--- src/rtl/apb_pkg.sv ---
// Shared APB master definitions: FSM state encoding and width helpers.
package apb_pkg;

  typedef enum logic [1:0] {
    APB_IDLE   = 2'd0,
    APB_SETUP  = 2'd1,
    APB_ACCESS = 2'd2
  } apb_state_e;

  function automatic int unsigned clog2(input int unsigned v);
    int unsigned r;
    r = 0;
    while ((32'd1 << r) < v) r++;
    return r;
  endfunction

  // Slave-index field width; never narrower than one bit.
  function automatic int unsigned sel_bits(input int unsigned n);
    return (clog2(n) > 1) ? clog2(n) : 1;
  endfunction

endpackage

--- src/rtl/apb_rdata_mux.sv ---
// N:1 mux of per-slave prdata/pready, selected by the captured slave index.
module apb_rdata_mux
  import apb_pkg::*;
#(
  parameter int unsigned DATA_WIDTH = 8,
  parameter int unsigned SLAVES     = 2
) (
  input  logic [SLAVES*DATA_WIDTH-1:0] prdata_i,
  input  logic [SLAVES-1:0]            pready_i,
  input  logic [sel_bits(SLAVES)-1:0]  sel_i,
  output logic [DATA_WIDTH-1:0]        rdata_c_o,
  output logic                         ready_c_o
);

  localparam int unsigned SEL_BITS = sel_bits(SLAVES);

  always_comb begin : mux
    rdata_c_o = '0;
    ready_c_o = 1'b0;
    for (int unsigned i = 0; i < SLAVES; i++) begin
      if (sel_i == SEL_BITS'(i)) begin
        rdata_c_o = prdata_i[i*DATA_WIDTH +: DATA_WIDTH];
        ready_c_o = pready_i[i];
      end
    end
  end

endmodule

--- src/rtl/apb_master_nx.sv ---
// APB master bridge for SLAVES slaves with wait states, back-to-back and decode errors.
// Define APB_TIMEOUT_EN to abort ACCESS phases that wait TIMEOUT_CYCLES without pready.
module apb_master_nx
  import apb_pkg::*;
#(
  parameter int unsigned DATA_WIDTH     = 8,
  parameter int unsigned ADDR_WIDTH     = 5,
  parameter int unsigned SLAVES         = 2,
  parameter int unsigned TIMEOUT_CYCLES = 16
) (
  input  logic                                  clock_i,
  input  logic                                  reset_i,
  input  logic                                  transfer_i,
  input  logic                                  rw_i,
  input  logic [sel_bits(SLAVES)+ADDR_WIDTH-1:0] address_i,
  input  logic [DATA_WIDTH-1:0]                 write_data_i,
  output logic                                  busy_o,
  output logic                                  done_o,
  output logic                                  error_o,
  output logic [DATA_WIDTH-1:0]                 read_data_out_o,
  output logic [SLAVES-1:0]                     psel_o,
  output logic                                  penable_o,
  output logic                                  pwrite_o,
  output logic [ADDR_WIDTH-1:0]                 paddr_o,
  output logic [DATA_WIDTH-1:0]                 pwdata_o,
  input  logic [SLAVES*DATA_WIDTH-1:0]          prdata_i,
  input  logic [SLAVES-1:0]                     pready_i
);

  localparam int unsigned SEL_BITS = sel_bits(SLAVES);

  apb_state_e state_q, state_d;

  logic [SEL_BITS-1:0]   sel_q, sel_d;
  logic [SLAVES-1:0]     psel_q, psel_d;
  logic                  penable_q, penable_d;
  logic                  pwrite_q, pwrite_d;
  logic [ADDR_WIDTH-1:0] paddr_q, paddr_d;
  logic [DATA_WIDTH-1:0] pwdata_q, pwdata_d;
  logic [DATA_WIDTH-1:0] rdata_q, rdata_d;
  logic                  done_q, done_d;
  logic                  error_q, error_d;
  logic                  busy_q, busy_d;
  logic                  miss_pend_q, miss_pend_d;
  logic                  load_c;

  logic [SEL_BITS-1:0]   cap_idx_c;
  logic                  cap_miss_c;
  logic [DATA_WIDTH-1:0] mux_rdata_c;
  logic                  ready_c;
  logic                  timeout_c;

  assign cap_idx_c  = address_i[ADDR_WIDTH +: SEL_BITS];
  assign cap_miss_c = (32'(cap_idx_c) >= SLAVES);

  apb_rdata_mux #(
    .DATA_WIDTH (DATA_WIDTH),
    .SLAVES     (SLAVES)
  ) u_rdata_mux (
    .prdata_i  (prdata_i),
    .pready_i  (pready_i),
    .sel_i     (sel_q),
    .rdata_c_o (mux_rdata_c),
    .ready_c_o (ready_c)
  );

`ifdef APB_TIMEOUT_EN
  localparam int unsigned TW = sel_bits(TIMEOUT_CYCLES + 1);

  logic [TW-1:0] tcnt_q, tcnt_d;

  // Counts ACCESS cycles without pready; cleared on every SETUP.
  always_comb begin : tcnt_comb
    tcnt_d = tcnt_q;
    if (state_q == APB_SETUP) begin
      tcnt_d = '0;
    end else if ((state_q == APB_ACCESS) && !ready_c) begin
      tcnt_d = tcnt_q + TW'(1);
    end
  end

  always_ff @(posedge clock_i or posedge reset_i) begin : tcnt_reg
    if (reset_i) tcnt_q <= '0;
    else         tcnt_q <= tcnt_d;
  end

  assign timeout_c = (state_q == APB_ACCESS) && (tcnt_q == TW'(TIMEOUT_CYCLES - 1));
`else
  logic unused_timeout_c;
  assign unused_timeout_c = |32'(TIMEOUT_CYCLES);
  assign timeout_c        = 1'b0;
`endif

  always_ff @(posedge clock_i or posedge reset_i) begin : state_reg
    if (reset_i) begin
      state_q     <= APB_IDLE;
      sel_q       <= '0;
      psel_q      <= '0;
      penable_q   <= 1'b0;
      pwrite_q    <= 1'b0;
      paddr_q     <= '0;
      pwdata_q    <= '0;
      rdata_q     <= '0;
      done_q      <= 1'b0;
      error_q     <= 1'b0;
      busy_q      <= 1'b0;
      miss_pend_q <= 1'b0;
    end else begin
      state_q     <= state_d;
      sel_q       <= sel_d;
      psel_q      <= psel_d;
      penable_q   <= penable_d;
      pwrite_q    <= pwrite_d;
      paddr_q     <= paddr_d;
      pwdata_q    <= pwdata_d;
      rdata_q     <= rdata_d;
      done_q      <= done_d;
      error_q     <= error_d;
      busy_q      <= busy_d;
      miss_pend_q <= miss_pend_d;
    end
  end

  // A decode miss never enters SETUP; it only produces a done/error pulse.
  always_comb begin : next_state
    state_d = state_q;
    case (state_q)
      APB_IDLE: begin
        if (!miss_pend_q && transfer_i && !cap_miss_c) state_d = APB_SETUP;
      end
      APB_SETUP: state_d = APB_ACCESS;
      APB_ACCESS: begin
        if (ready_c) begin
          state_d = (transfer_i && !cap_miss_c) ? APB_SETUP : APB_IDLE;
        end else if (timeout_c) begin
          state_d = APB_IDLE;
        end
      end
      default: state_d = APB_IDLE;
    endcase
  end

  always_comb begin : out_comb
    sel_d       = sel_q;
    psel_d      = psel_q;
    penable_d   = penable_q;
    pwrite_d    = pwrite_q;
    paddr_d     = paddr_q;
    pwdata_d    = pwdata_q;
    rdata_d     = rdata_q;
    done_d      = 1'b0;
    error_d     = 1'b0;
    miss_pend_d = 1'b0;
    load_c      = 1'b0;
    busy_d      = (state_d != APB_IDLE);
    case (state_q)
      APB_IDLE: begin
        if (miss_pend_q) begin
          done_d  = 1'b1;
          error_d = 1'b1;
        end else if (transfer_i) begin
          if (cap_miss_c) begin
            done_d  = 1'b1;
            error_d = 1'b1;
          end else begin
            load_c = 1'b1;
          end
        end
      end
      APB_SETUP: penable_d = 1'b1;
      APB_ACCESS: begin
        if (ready_c) begin
          done_d    = 1'b1;
          psel_d    = '0;
          penable_d = 1'b0;
          if (!pwrite_q) rdata_d = mux_rdata_c;
          // Back-to-back miss: report it one cycle after this completion.
          if (transfer_i) begin
            if (cap_miss_c) miss_pend_d = 1'b1;
            else            load_c      = 1'b1;
          end
        end else if (timeout_c) begin
          done_d    = 1'b1;
          error_d   = 1'b1;
          psel_d    = '0;
          penable_d = 1'b0;
        end
      end
      default: begin
        psel_d    = '0;
        penable_d = 1'b0;
      end
    endcase
    if (load_c) begin
      sel_d     = cap_idx_c;
      psel_d    = SLAVES'(1) << cap_idx_c;
      penable_d = 1'b0;
      pwrite_d  = rw_i;
      paddr_d   = address_i[ADDR_WIDTH-1:0];
      pwdata_d  = write_data_i;
    end
  end

  assign busy_o          = busy_q;
  assign done_o          = done_q;
  assign error_o         = error_q;
  assign read_data_out_o = rdata_q;
  assign psel_o          = psel_q;
  assign penable_o       = penable_q;
  assign pwrite_o        = pwrite_q;
  assign paddr_o         = paddr_q;
  assign pwdata_o        = pwdata_q;

endmodule

--- config.mk ---
export PLATFORM = asap7
export DESIGN_NAME = apb_master_nx
export DESIGN_NICKNAME = d
export VERILOG_FILES = /design/src/rtl/apb_pkg.sv /design/src/rtl/apb_rdata_mux.sv /design/src/rtl/apb_master_nx.sv
export SDC_FILE = /design/constraint.sdc
export NUM_CORES = 1
export LEC_CHECK = 0
export BUFFER_PORTS_ARGS = -buffer_cell BUFx2_ASAP7_75t_R
export CORE_MARGIN = 1
export CORE_UTILIZATION = 30
export CORNER = BC
export DETAILED_ROUTE_END_ITERATION = 8
export GPL_ROUTABILITY_DRIVEN = 0
export SYNTH_ARGS = -nofsm -noshare
export SYNTH_HDL_FRONTEND = slang
export SYNTH_SLANG_ARGS = --single-unit
--- constraint.sdc ---
# times in ps, capacitances in fF
create_clock -name clock_i -period 240 [get_ports clock_i]
set_clock_uncertainty 20 [all_clocks]
set_input_delay 72 -clock clock_i [delete_from_list [all_inputs] [get_ports clock_i]]
set_output_delay 72 -clock clock_i [all_outputs]
set_load 10 [all_outputs]
--- asap7_excerpts/config.mk ---
# Some lines of asap7/config.mk
# A value set with ?= is a default, which the design's own settings replace.
export DONT_USE_CELLS          = *x1p*_ASAP7* *xp*_ASAP7*
export DONT_USE_CELLS          += SDF* ICG*
export IO_PLACER_H             ?= M4
export IO_PLACER_V             ?= M5
export PLACE_DENSITY ?= 0.60
export MIN_ROUTING_LAYER       ?= M2
export MIN_CLK_ROUTING_LAYER   ?= M4
export MAX_ROUTING_LAYER       ?= M7
--- asap7_excerpts/tech.lef ---
# Some lines of asap7/lef/asap7_tech_1x_201209.lef
LAYER M1
  TYPE ROUTING ;
  DIRECTION VERTICAL ;
  PITCH 0.036 ;
  WIDTH 0.018 ;
END M1
LAYER M2
  TYPE ROUTING ;
  DIRECTION HORIZONTAL ;
  WIDTH 0.018 ;
  PITCH 0.045 0.036 ;
END M2
LAYER M3
  TYPE ROUTING ;
  DIRECTION VERTICAL ;
  PITCH 0.036 ;
  WIDTH 0.018 ;
END M3
LAYER M4
  TYPE ROUTING ;
  DIRECTION HORIZONTAL ;
  PITCH 0.048 ;
  WIDTH 0.024 ;
END M4
LAYER M5
  TYPE ROUTING ;
  DIRECTION VERTICAL ;
  PITCH 0.048 ;
  WIDTH 0.024 ;
END M5
LAYER M6
  TYPE ROUTING ;
  DIRECTION HORIZONTAL ;
  PITCH 0.064 ;
  WIDTH 0.032 ;
END M6
LAYER M7
  TYPE ROUTING ;
  DIRECTION VERTICAL ;
  PITCH 0.064 ;
  WIDTH 0.032 ;
  TYPE ROUTING ;
  DIRECTION VERTICAL ;
END M7
# Some lines of asap7/lef/asap7sc7p5t_28_R_1x_220121a.lef
SITE asap7sc7p5t
  CLASS CORE ;
  SIZE 0.054 BY 0.270 ;
END asap7sc7p5t
--- asap7_excerpts/setRC.tcl ---
# Some lines of asap7/setRC.tcl
# kohm/um and fF/um, for estimates until the routed wires are extracted.
set_layer_rc -layer M2 -resistance 4.62311E-02 -capacitance 1.84542E-01
set_layer_rc -layer M3 -resistance 3.63251E-02 -capacitance 1.53955E-01
set_layer_rc -layer M4 -resistance 2.03083E-02 -capacitance 1.89434E-01
set_layer_rc -layer M5 -resistance 1.93005E-02 -capacitance 1.71593E-01
set_layer_rc -layer M6 -resistance 1.18619E-02 -capacitance 1.76146E-01
set_layer_rc -layer M7 -resistance 1.25311E-02 -capacitance 1.47030E-01
set_wire_rc -signal -resistance 3.23151E-02 -capacitance 1.73323E-01
set_wire_rc -clock -resistance 5.13971E-02 -capacitance 1.44549E-01
--- asap7_excerpts/cells.lib ---
/* Parts of the Liberty data used for synthesis and timing (excerpt, values as in the source).
   Cells: for some kinds of gate, the type with the most total area after synthesis. It also covers
   part of the worst setup path after layout. Some of that path's arcs have their delay table, with
   only the index points near the path's slews and loads. Further tables are examples, with their
   first few index points only. All files have the units and conditions of the first. Everything
   else is left out. */
/* asap7/lib/NLDM/asap7sc7p5t_AO_RVT_FF_nldm_211120.lib.gz */
library (asap7sc7p5t_AO_RVT_FF_nldm_211120) {
  delay_model : table_lookup;
  capacitive_load_unit (1,ff);
  leakage_power_unit : "1pW";
  time_unit : "1ps";
  voltage_unit : "1V";
  nom_temperature : 0;
  nom_voltage : 0.77;
  operating_conditions (PVT_0P77V_0C) {
    process : 1;
    temperature : 0;
    voltage : 0.77;
  }
  cell (AO21x1_ASAP7_75t_R) {
    area : 0.08748;
    leakage_power () {
      value : 82.0151;
    }
    pin (Y) {
      direction : output;
      function : "(A1 * A2) + (B)";
    }
    pin (A1) {
      direction : input;
      capacitance : 0.620008;
      rise_capacitance : 0.620008;
      fall_capacitance : 0.611597;
    }
    pin (A2) {
      direction : input;
      capacitance : 0.634173;
      rise_capacitance : 0.634173;
      fall_capacitance : 0.634001;
    }
    pin (B) {
      direction : input;
      capacitance : 0.634463;
      rise_capacitance : 0.626818;
      fall_capacitance : 0.634463;
    }
  }
}
/* asap7/lib/NLDM/asap7sc7p5t_INVBUF_RVT_FF_nldm_220122.lib.gz */
library (asap7sc7p5t_INVBUF_RVT_FF_nldm_211120) {
  lu_table_template (delay_template_7x7_x1) {
    variable_1 : input_net_transition;
    variable_2 : total_output_net_capacitance;
  }
  cell (BUFx2_ASAP7_75t_R) {
    area : 0.0729;
    pin (Y) {
      direction : output;
      function : "A";
      timing () {
        related_pin : "A";
        timing_sense : positive_unate;
        timing_type : combinational;
        cell_rise (delay_template_7x7_x1) {
          index_1 ("10, 20");
          index_2 ("2.88, 5.76, 11.52");
          values ( \
            "16.6819, 20.7855, 28.5441", \
            "19.4002, 23.4934, 31.2509" \
          );
        }
      }
    }
    pin (A) {
      direction : input;
      capacitance : 0.577042;
      rise_capacitance : 0.577042;
      fall_capacitance : 0.576706;
    }
  }
  cell (INVx1_ASAP7_75t_R) {
    area : 0.04374;
    pin (Y) {
      direction : output;
      function : "!A";
      timing () {
        related_pin : "A";
        timing_sense : negative_unate;
        timing_type : combinational;
        cell_rise (delay_template_7x7_x1) {
          index_1 ("20, 40, 80");
          index_2 ("1.44, 2.88");
          values ( \
            "11.5546, 16.0743", \
            "15.3862, 21.4407", \
            "20.7902, 28.861" \
          );
        }
      }
    }
    pin (A) {
      direction : input;
      capacitance : 0.683716;
      rise_capacitance : 0.683678;
      fall_capacitance : 0.683716;
    }
  }
}
/* asap7/lib/NLDM/asap7sc7p5t_OA_RVT_FF_nldm_211120.lib.gz */
library (asap7sc7p5t_OA_RVT_FF_nldm_211120) {
  cell (OA21x2_ASAP7_75t_R) {
    area : 0.10206;
    leakage_power () {
      value : 118.393;
    }
    pin (Y) {
      direction : output;
      function : "(A1 * B) + (A2 * B)";
    }
    pin (A1) {
      direction : input;
      capacitance : 0.618357;
      rise_capacitance : 0.61012;
      fall_capacitance : 0.618357;
    }
    pin (A2) {
      direction : input;
      capacitance : 0.64849;
      rise_capacitance : 0.64849;
      fall_capacitance : 0.648421;
    }
    pin (B) {
      direction : input;
      capacitance : 0.636321;
      rise_capacitance : 0.636321;
      fall_capacitance : 0.629252;
    }
  }
}
/* asap7/lib/NLDM/asap7sc7p5t_SEQ_RVT_FF_nldm_220123.lib */
library (asap7sc7p5t_SEQ_RVT_FF_nldm_220123) {
  lu_table_template (delay_template_7x7) {
    variable_1 : input_net_transition;
    variable_2 : total_output_net_capacitance;
  }
  power_lut_template (passive_power_template_7x1) {
    variable_1 : input_transition_time;
  }
  cell (DFFASRHQNx1_ASAP7_75t_R) {
    area : 0.37908;
    leakage_power () {
      value : 190.671;
    }
    pin (QN) {
      direction : output;
      function : "IQN";
      timing () {
        related_pin : "CLK";
        timing_sense : non_unate;
        timing_type : rising_edge;
        cell_fall (delay_template_7x7) {
          index_1 ("20, 40");
          index_2 ("1.44, 2.88");
          values ( \
            "44.7739, 51.0991", \
            "48.9207, 55.2367" \
          );
        }
      }
    }
    pin (CLK) {
      direction : input;
      capacitance : 0.503152;
      rise_capacitance : 0.503152;
      fall_capacitance : 0.502958;
      internal_power () {
        when : "(!D * !RESETN * !SETN * !QN)";
        rise_power (passive_power_template_7x1) {
          index_1 ("5, 10");
          values ( \
            "0.3345, 0.32966" \
          );
        }
      }
    }
    pin (D) {
      direction : input;
      capacitance : 0.623429;
      rise_capacitance : 0.623429;
      fall_capacitance : 0.620511;
    }
    pin (RESETN) {
      direction : input;
      capacitance : 0.802909;
      rise_capacitance : 0.802909;
      fall_capacitance : 0.800303;
    }
    pin (SETN) {
      direction : input;
      capacitance : 1.16446;
      rise_capacitance : 1.16211;
      fall_capacitance : 1.16446;
    }
    ff (IQN,IQNN) {
      clear : "!SETN";
      clocked_on : "CLK";
      next_state : "!D";
      preset : "!RESETN";
    }
  }
}
Use of the excerpt's cells after synthesis
instances and area
  cell type                      count  area (um^2)
  DFFASRHQNx1                    30     11.372
  AO21x1                         34     2.974
  OA21x2                         23     2.347
  INVx1                          31     1.356
  BUFx2                          4      0.292
  types not in the excerpt (19)  35     3.791
  total                          157    22.132

Cell delays on the worst setup path of the routed design
With extracted wires. A load is pins plus wire; the timer also models wire resistance, so a delay can differ from the table's value at that load.

launch
  path kind = register -> output
  launch clock arrival = 36.9 ps

arcs
  cell type    arc        transitions   wire delay to the input (ps)  input transition (ps)  fanout  output load (fF)  arc delay (ps)  output arrival (ps)
  DFFASRHQNx1  CLK to QN  rise to fall  0.0                           21.8                   2       1.72              46.3            83.2
  INVx1        A to Y     fall to rise  0.1                           20.9                   2       1.70              12.5            95.8
  BUFx2        A to Y     rise to rise  0.1                           15.6                   1       10.13             27.7            123.6

end of the path
  arrival time = 124.5 ps
  data required time = 148.0 ps
  slack = 23.5 ps

==> results.json <==
{
  "multiInputGateArea_sq_um": 8.33,
  "ys_warn_count": 1,
  "max_slew_margin": 0.719,
  "setup_viol": 0,
  "grt_pass1_vias": 1745,
  "syn-cell-area_sq_um": 22.1,
  "layout.nets": 286,
  "vias": 1715,
  "synthCells": 157,
  "seqCellArea_sq_um": 11.4,
  "antennaDiodeCount": 0,
  "placementRows": 31,
  "fp.dieArea_sq_um": 112,
  "fp.dieW_microns": 10.6,
  "path_clk_slew_ps": 22,
  "min_period_ps": 216,
  "cts_max_level": 2,
  "drtIter0Drc": 15,
  "cp_data_required_time_ps": 148,
  "holdCritPathClass": "primary input to flop",
  "netlist_top_cells_count": "34 x AO21x1, 31 x INVx1, 30 x DFFASRHQNx1",
  "ys_types": 24,
  "async_flop_share": 1.00,
  "initial_core_util": 0.310,
  "avgRoutedWirePerCell_microns": 1.55,
  "clkLatencyLatePin_ps": 37,
  "ys_seq_area_frac": 0.514,
  "rsz0062_at_grt": "no",
  "status": "complete, no violations",
  "die_h_microns": 10.6,
  "tns_ps": 0,
  "core_sq_um": 71.4,
  "viasPerCell": 5.48,
  "final-hold-violation-count": 0,
  "synth_ff_type": "DFFASRHQNx1",
  "hpwl_microns": 375,
  "yosys.area.top_type": "DFFASRHQNx1",
  "firstDrtPassIters": 3,
  "start_kind": "flop",
  "switchingPower_mw": 0.618,
  "worst_slew_pin_slew_ps": 90.0,
  "synth_most_common_cell": "AO21x1",
  "synth_top_area_frac": 0.514,
  "root_buffer": "BUFx2",
  "io_pins": 64,
  "antenna_left": 0,
  "p_leak_nw": 13.5,
  "pwr-share-comb": 0.610,
  "drive_gt1_frac": 0.454,
  "grt_pass1_wl_microns": 783,
  "netSwitchingFraction": 0.471,
  "cts_buffers": 5,
  "fin_hold_ws_ps": 26.7,
  "cts_buffer_depth": 2,
  "overflow": 0,
  "drt_wl_total_microns": 484,
  "ys_ff_latch": 30,
  "io_buffers": 62,
  "maxCapViolCount": 0,
  "critPathMaxFanout": 2,
  "fmax_mhz": 4620,
  "post_cts_resized": 0,
  "seq_power_share": 0.278,
  "syn2layout_area_growth_pct": 36.6,
  "intPower_mw": 0.696,
  "p_per_area_mw_per_mm2": 43500,
  "synthTopCellsByArea": "DFFASRHQNx1 51%, AO21x1 13%, OA21x2 11%",
  "period_share": 0.902,
  "cts_sinks": 30,
  "postCtsSetupBuffers": 0,
  "worst_setup_path_end_kind": "primary output",
  "vdd_drop_max_mv": 5.55,
  "tritoncts": "done",
  "fillCellCount": 385,
  "drc": 0,
  "crit_type": "flop to primary output",
  "syn_avg_cell_area_sq_um": 0.141,
  "slew_viol_final": 0,
  "regToRegSetupSlack_ps": 42,
  "cts_hold_buffers": 0,
  "grt.total_usage": 0.0559,
  "clockPowerShare": 0.113,
  "crit_arrival_ps": 125,
  "grt_max_degree": 18
}
[worst max-delay path, cell delays in order (launching register included)]
cell and delay [ps]:
DFFASRHQNx1 46, INVx1 13, BUFx2 28
[cells in the final DEF, fill, tap and decap left out]
cell type / count
AND2x2: 8
AND2x4: 1
AND2x6: 1
AND3x1: 5
AO211x2: 1
AO21x1: 34
AO221x1: 1
AO221x2: 1
AO22x1: 1
AOI211x1: 1
BUFx2: 67
BUFx3: 2
BUFx6f: 2
BUFx8: 3
DFFASRHQNx1: 30
INVx1: 31
INVx2: 1
INVx4: 1
NAND2x1: 1
NAND2x2: 2
NOR2x1: 2
OA21x2: 23
OA22x2: 1
TIEHIx1: 30
TIELOx1: 1
[per-layer routing]
layer | GRT usage | routed length, microns
M7 | 0 | 0
M6 | 0 | 0
M5 | 0.0279 | 38
M4 | 0.0258 | 39
M3 | 0.113 | 233
M2 | 0.107 | 172
[final cells by class]
class / count / share of cell area
multi-input combinational: 83 / 0.275
sequential: 30 / 0.376
tie: 31 / 0.0448
tap: 62 / 0.0598
inverter: 33 / 0.0497
timing repair buffer: 66 / 0.165
clock buffer: 8 / 0.0294
[kinds of logic (layout without fill, tap and decap cells)]
group | Yosys count | count (layout) | share of synthesized area
AOI/OAI and AO/OA | 63 | 63 | 0.285
and+or+nand+nor | 20 | 20 | 0.0909
other | 2 | 31 | 0.00395
buffers and inverters | 42 | 107 | 0.106
DFF | 30 | 30 | 0.514
[state kept, by name, indices dropped and copies added (netlist names)]
name,flops
busy_o,1
penable_o,1
done_o,1
pwdata_o,8
pwrite_o,1
psel_o,2
read_data_out_o,8
state_q,2
paddr_o,5
sel_q,1
[path summary, 6_finish.rpt]
path,depth (start not counted),start,to
max,2,pwrite_o$_DFFE_PP0P_,pwrite_o
min,2,write_data_i[7],pwdata_o[7]$_DFFE_PP0P_
max reg2reg,5,sel_q$_DFFE_PP0P_,pwdata_o[6]$_DFFE_PP0P_
min reg2reg,2,penable_o$_DFFE_PP0P_,penable_o$_DFFE_PP0P_
max in group asynchronous,3,reset_i,pwdata_o[6]$_DFFE_PP0P_
min in group asynchronous,2,reset_i,psel_o[1]$_DFFE_PP0P_
[per-stage QoR]
| step | instance area [sq um] | utilization | cells | power (mW) | worst slack [ps] |
|---|---|---|---|---|---|
| global placement | 29.3 | 0.411 | 305 | 1.17 | 31.6 |
| CTS | 30.2 | 0.423 | 313 | 1.32 | 22.1 |
| detailed placement | 29.3 | 0.411 | 305 | 1.18 | 30.4 |
| global route | 30.2 | 0.423 | 313 | 1.35 | 17.0 |
| floorplan | 23.4 | - | 186 | 1.04 | 42.3 |
| finish | 30.2 | 0.423 | 313 | 1.31 | 23.5 |
[power by group through the flow]
stage,registers [mW],logic (mW),clock network (mW)
6_report,0.365,0.801,0.148
5_1_grt,0.369,0.829,0.155
4_1_cts,0.366,0.805,0.150
3_5_place_dp,0.372,0.805,0
3_3_place_gp,0.371,0.802,0
2_1_floorplan,0.361,0.680,0
No activity file was read; power rests on OpenSTA's default activity.
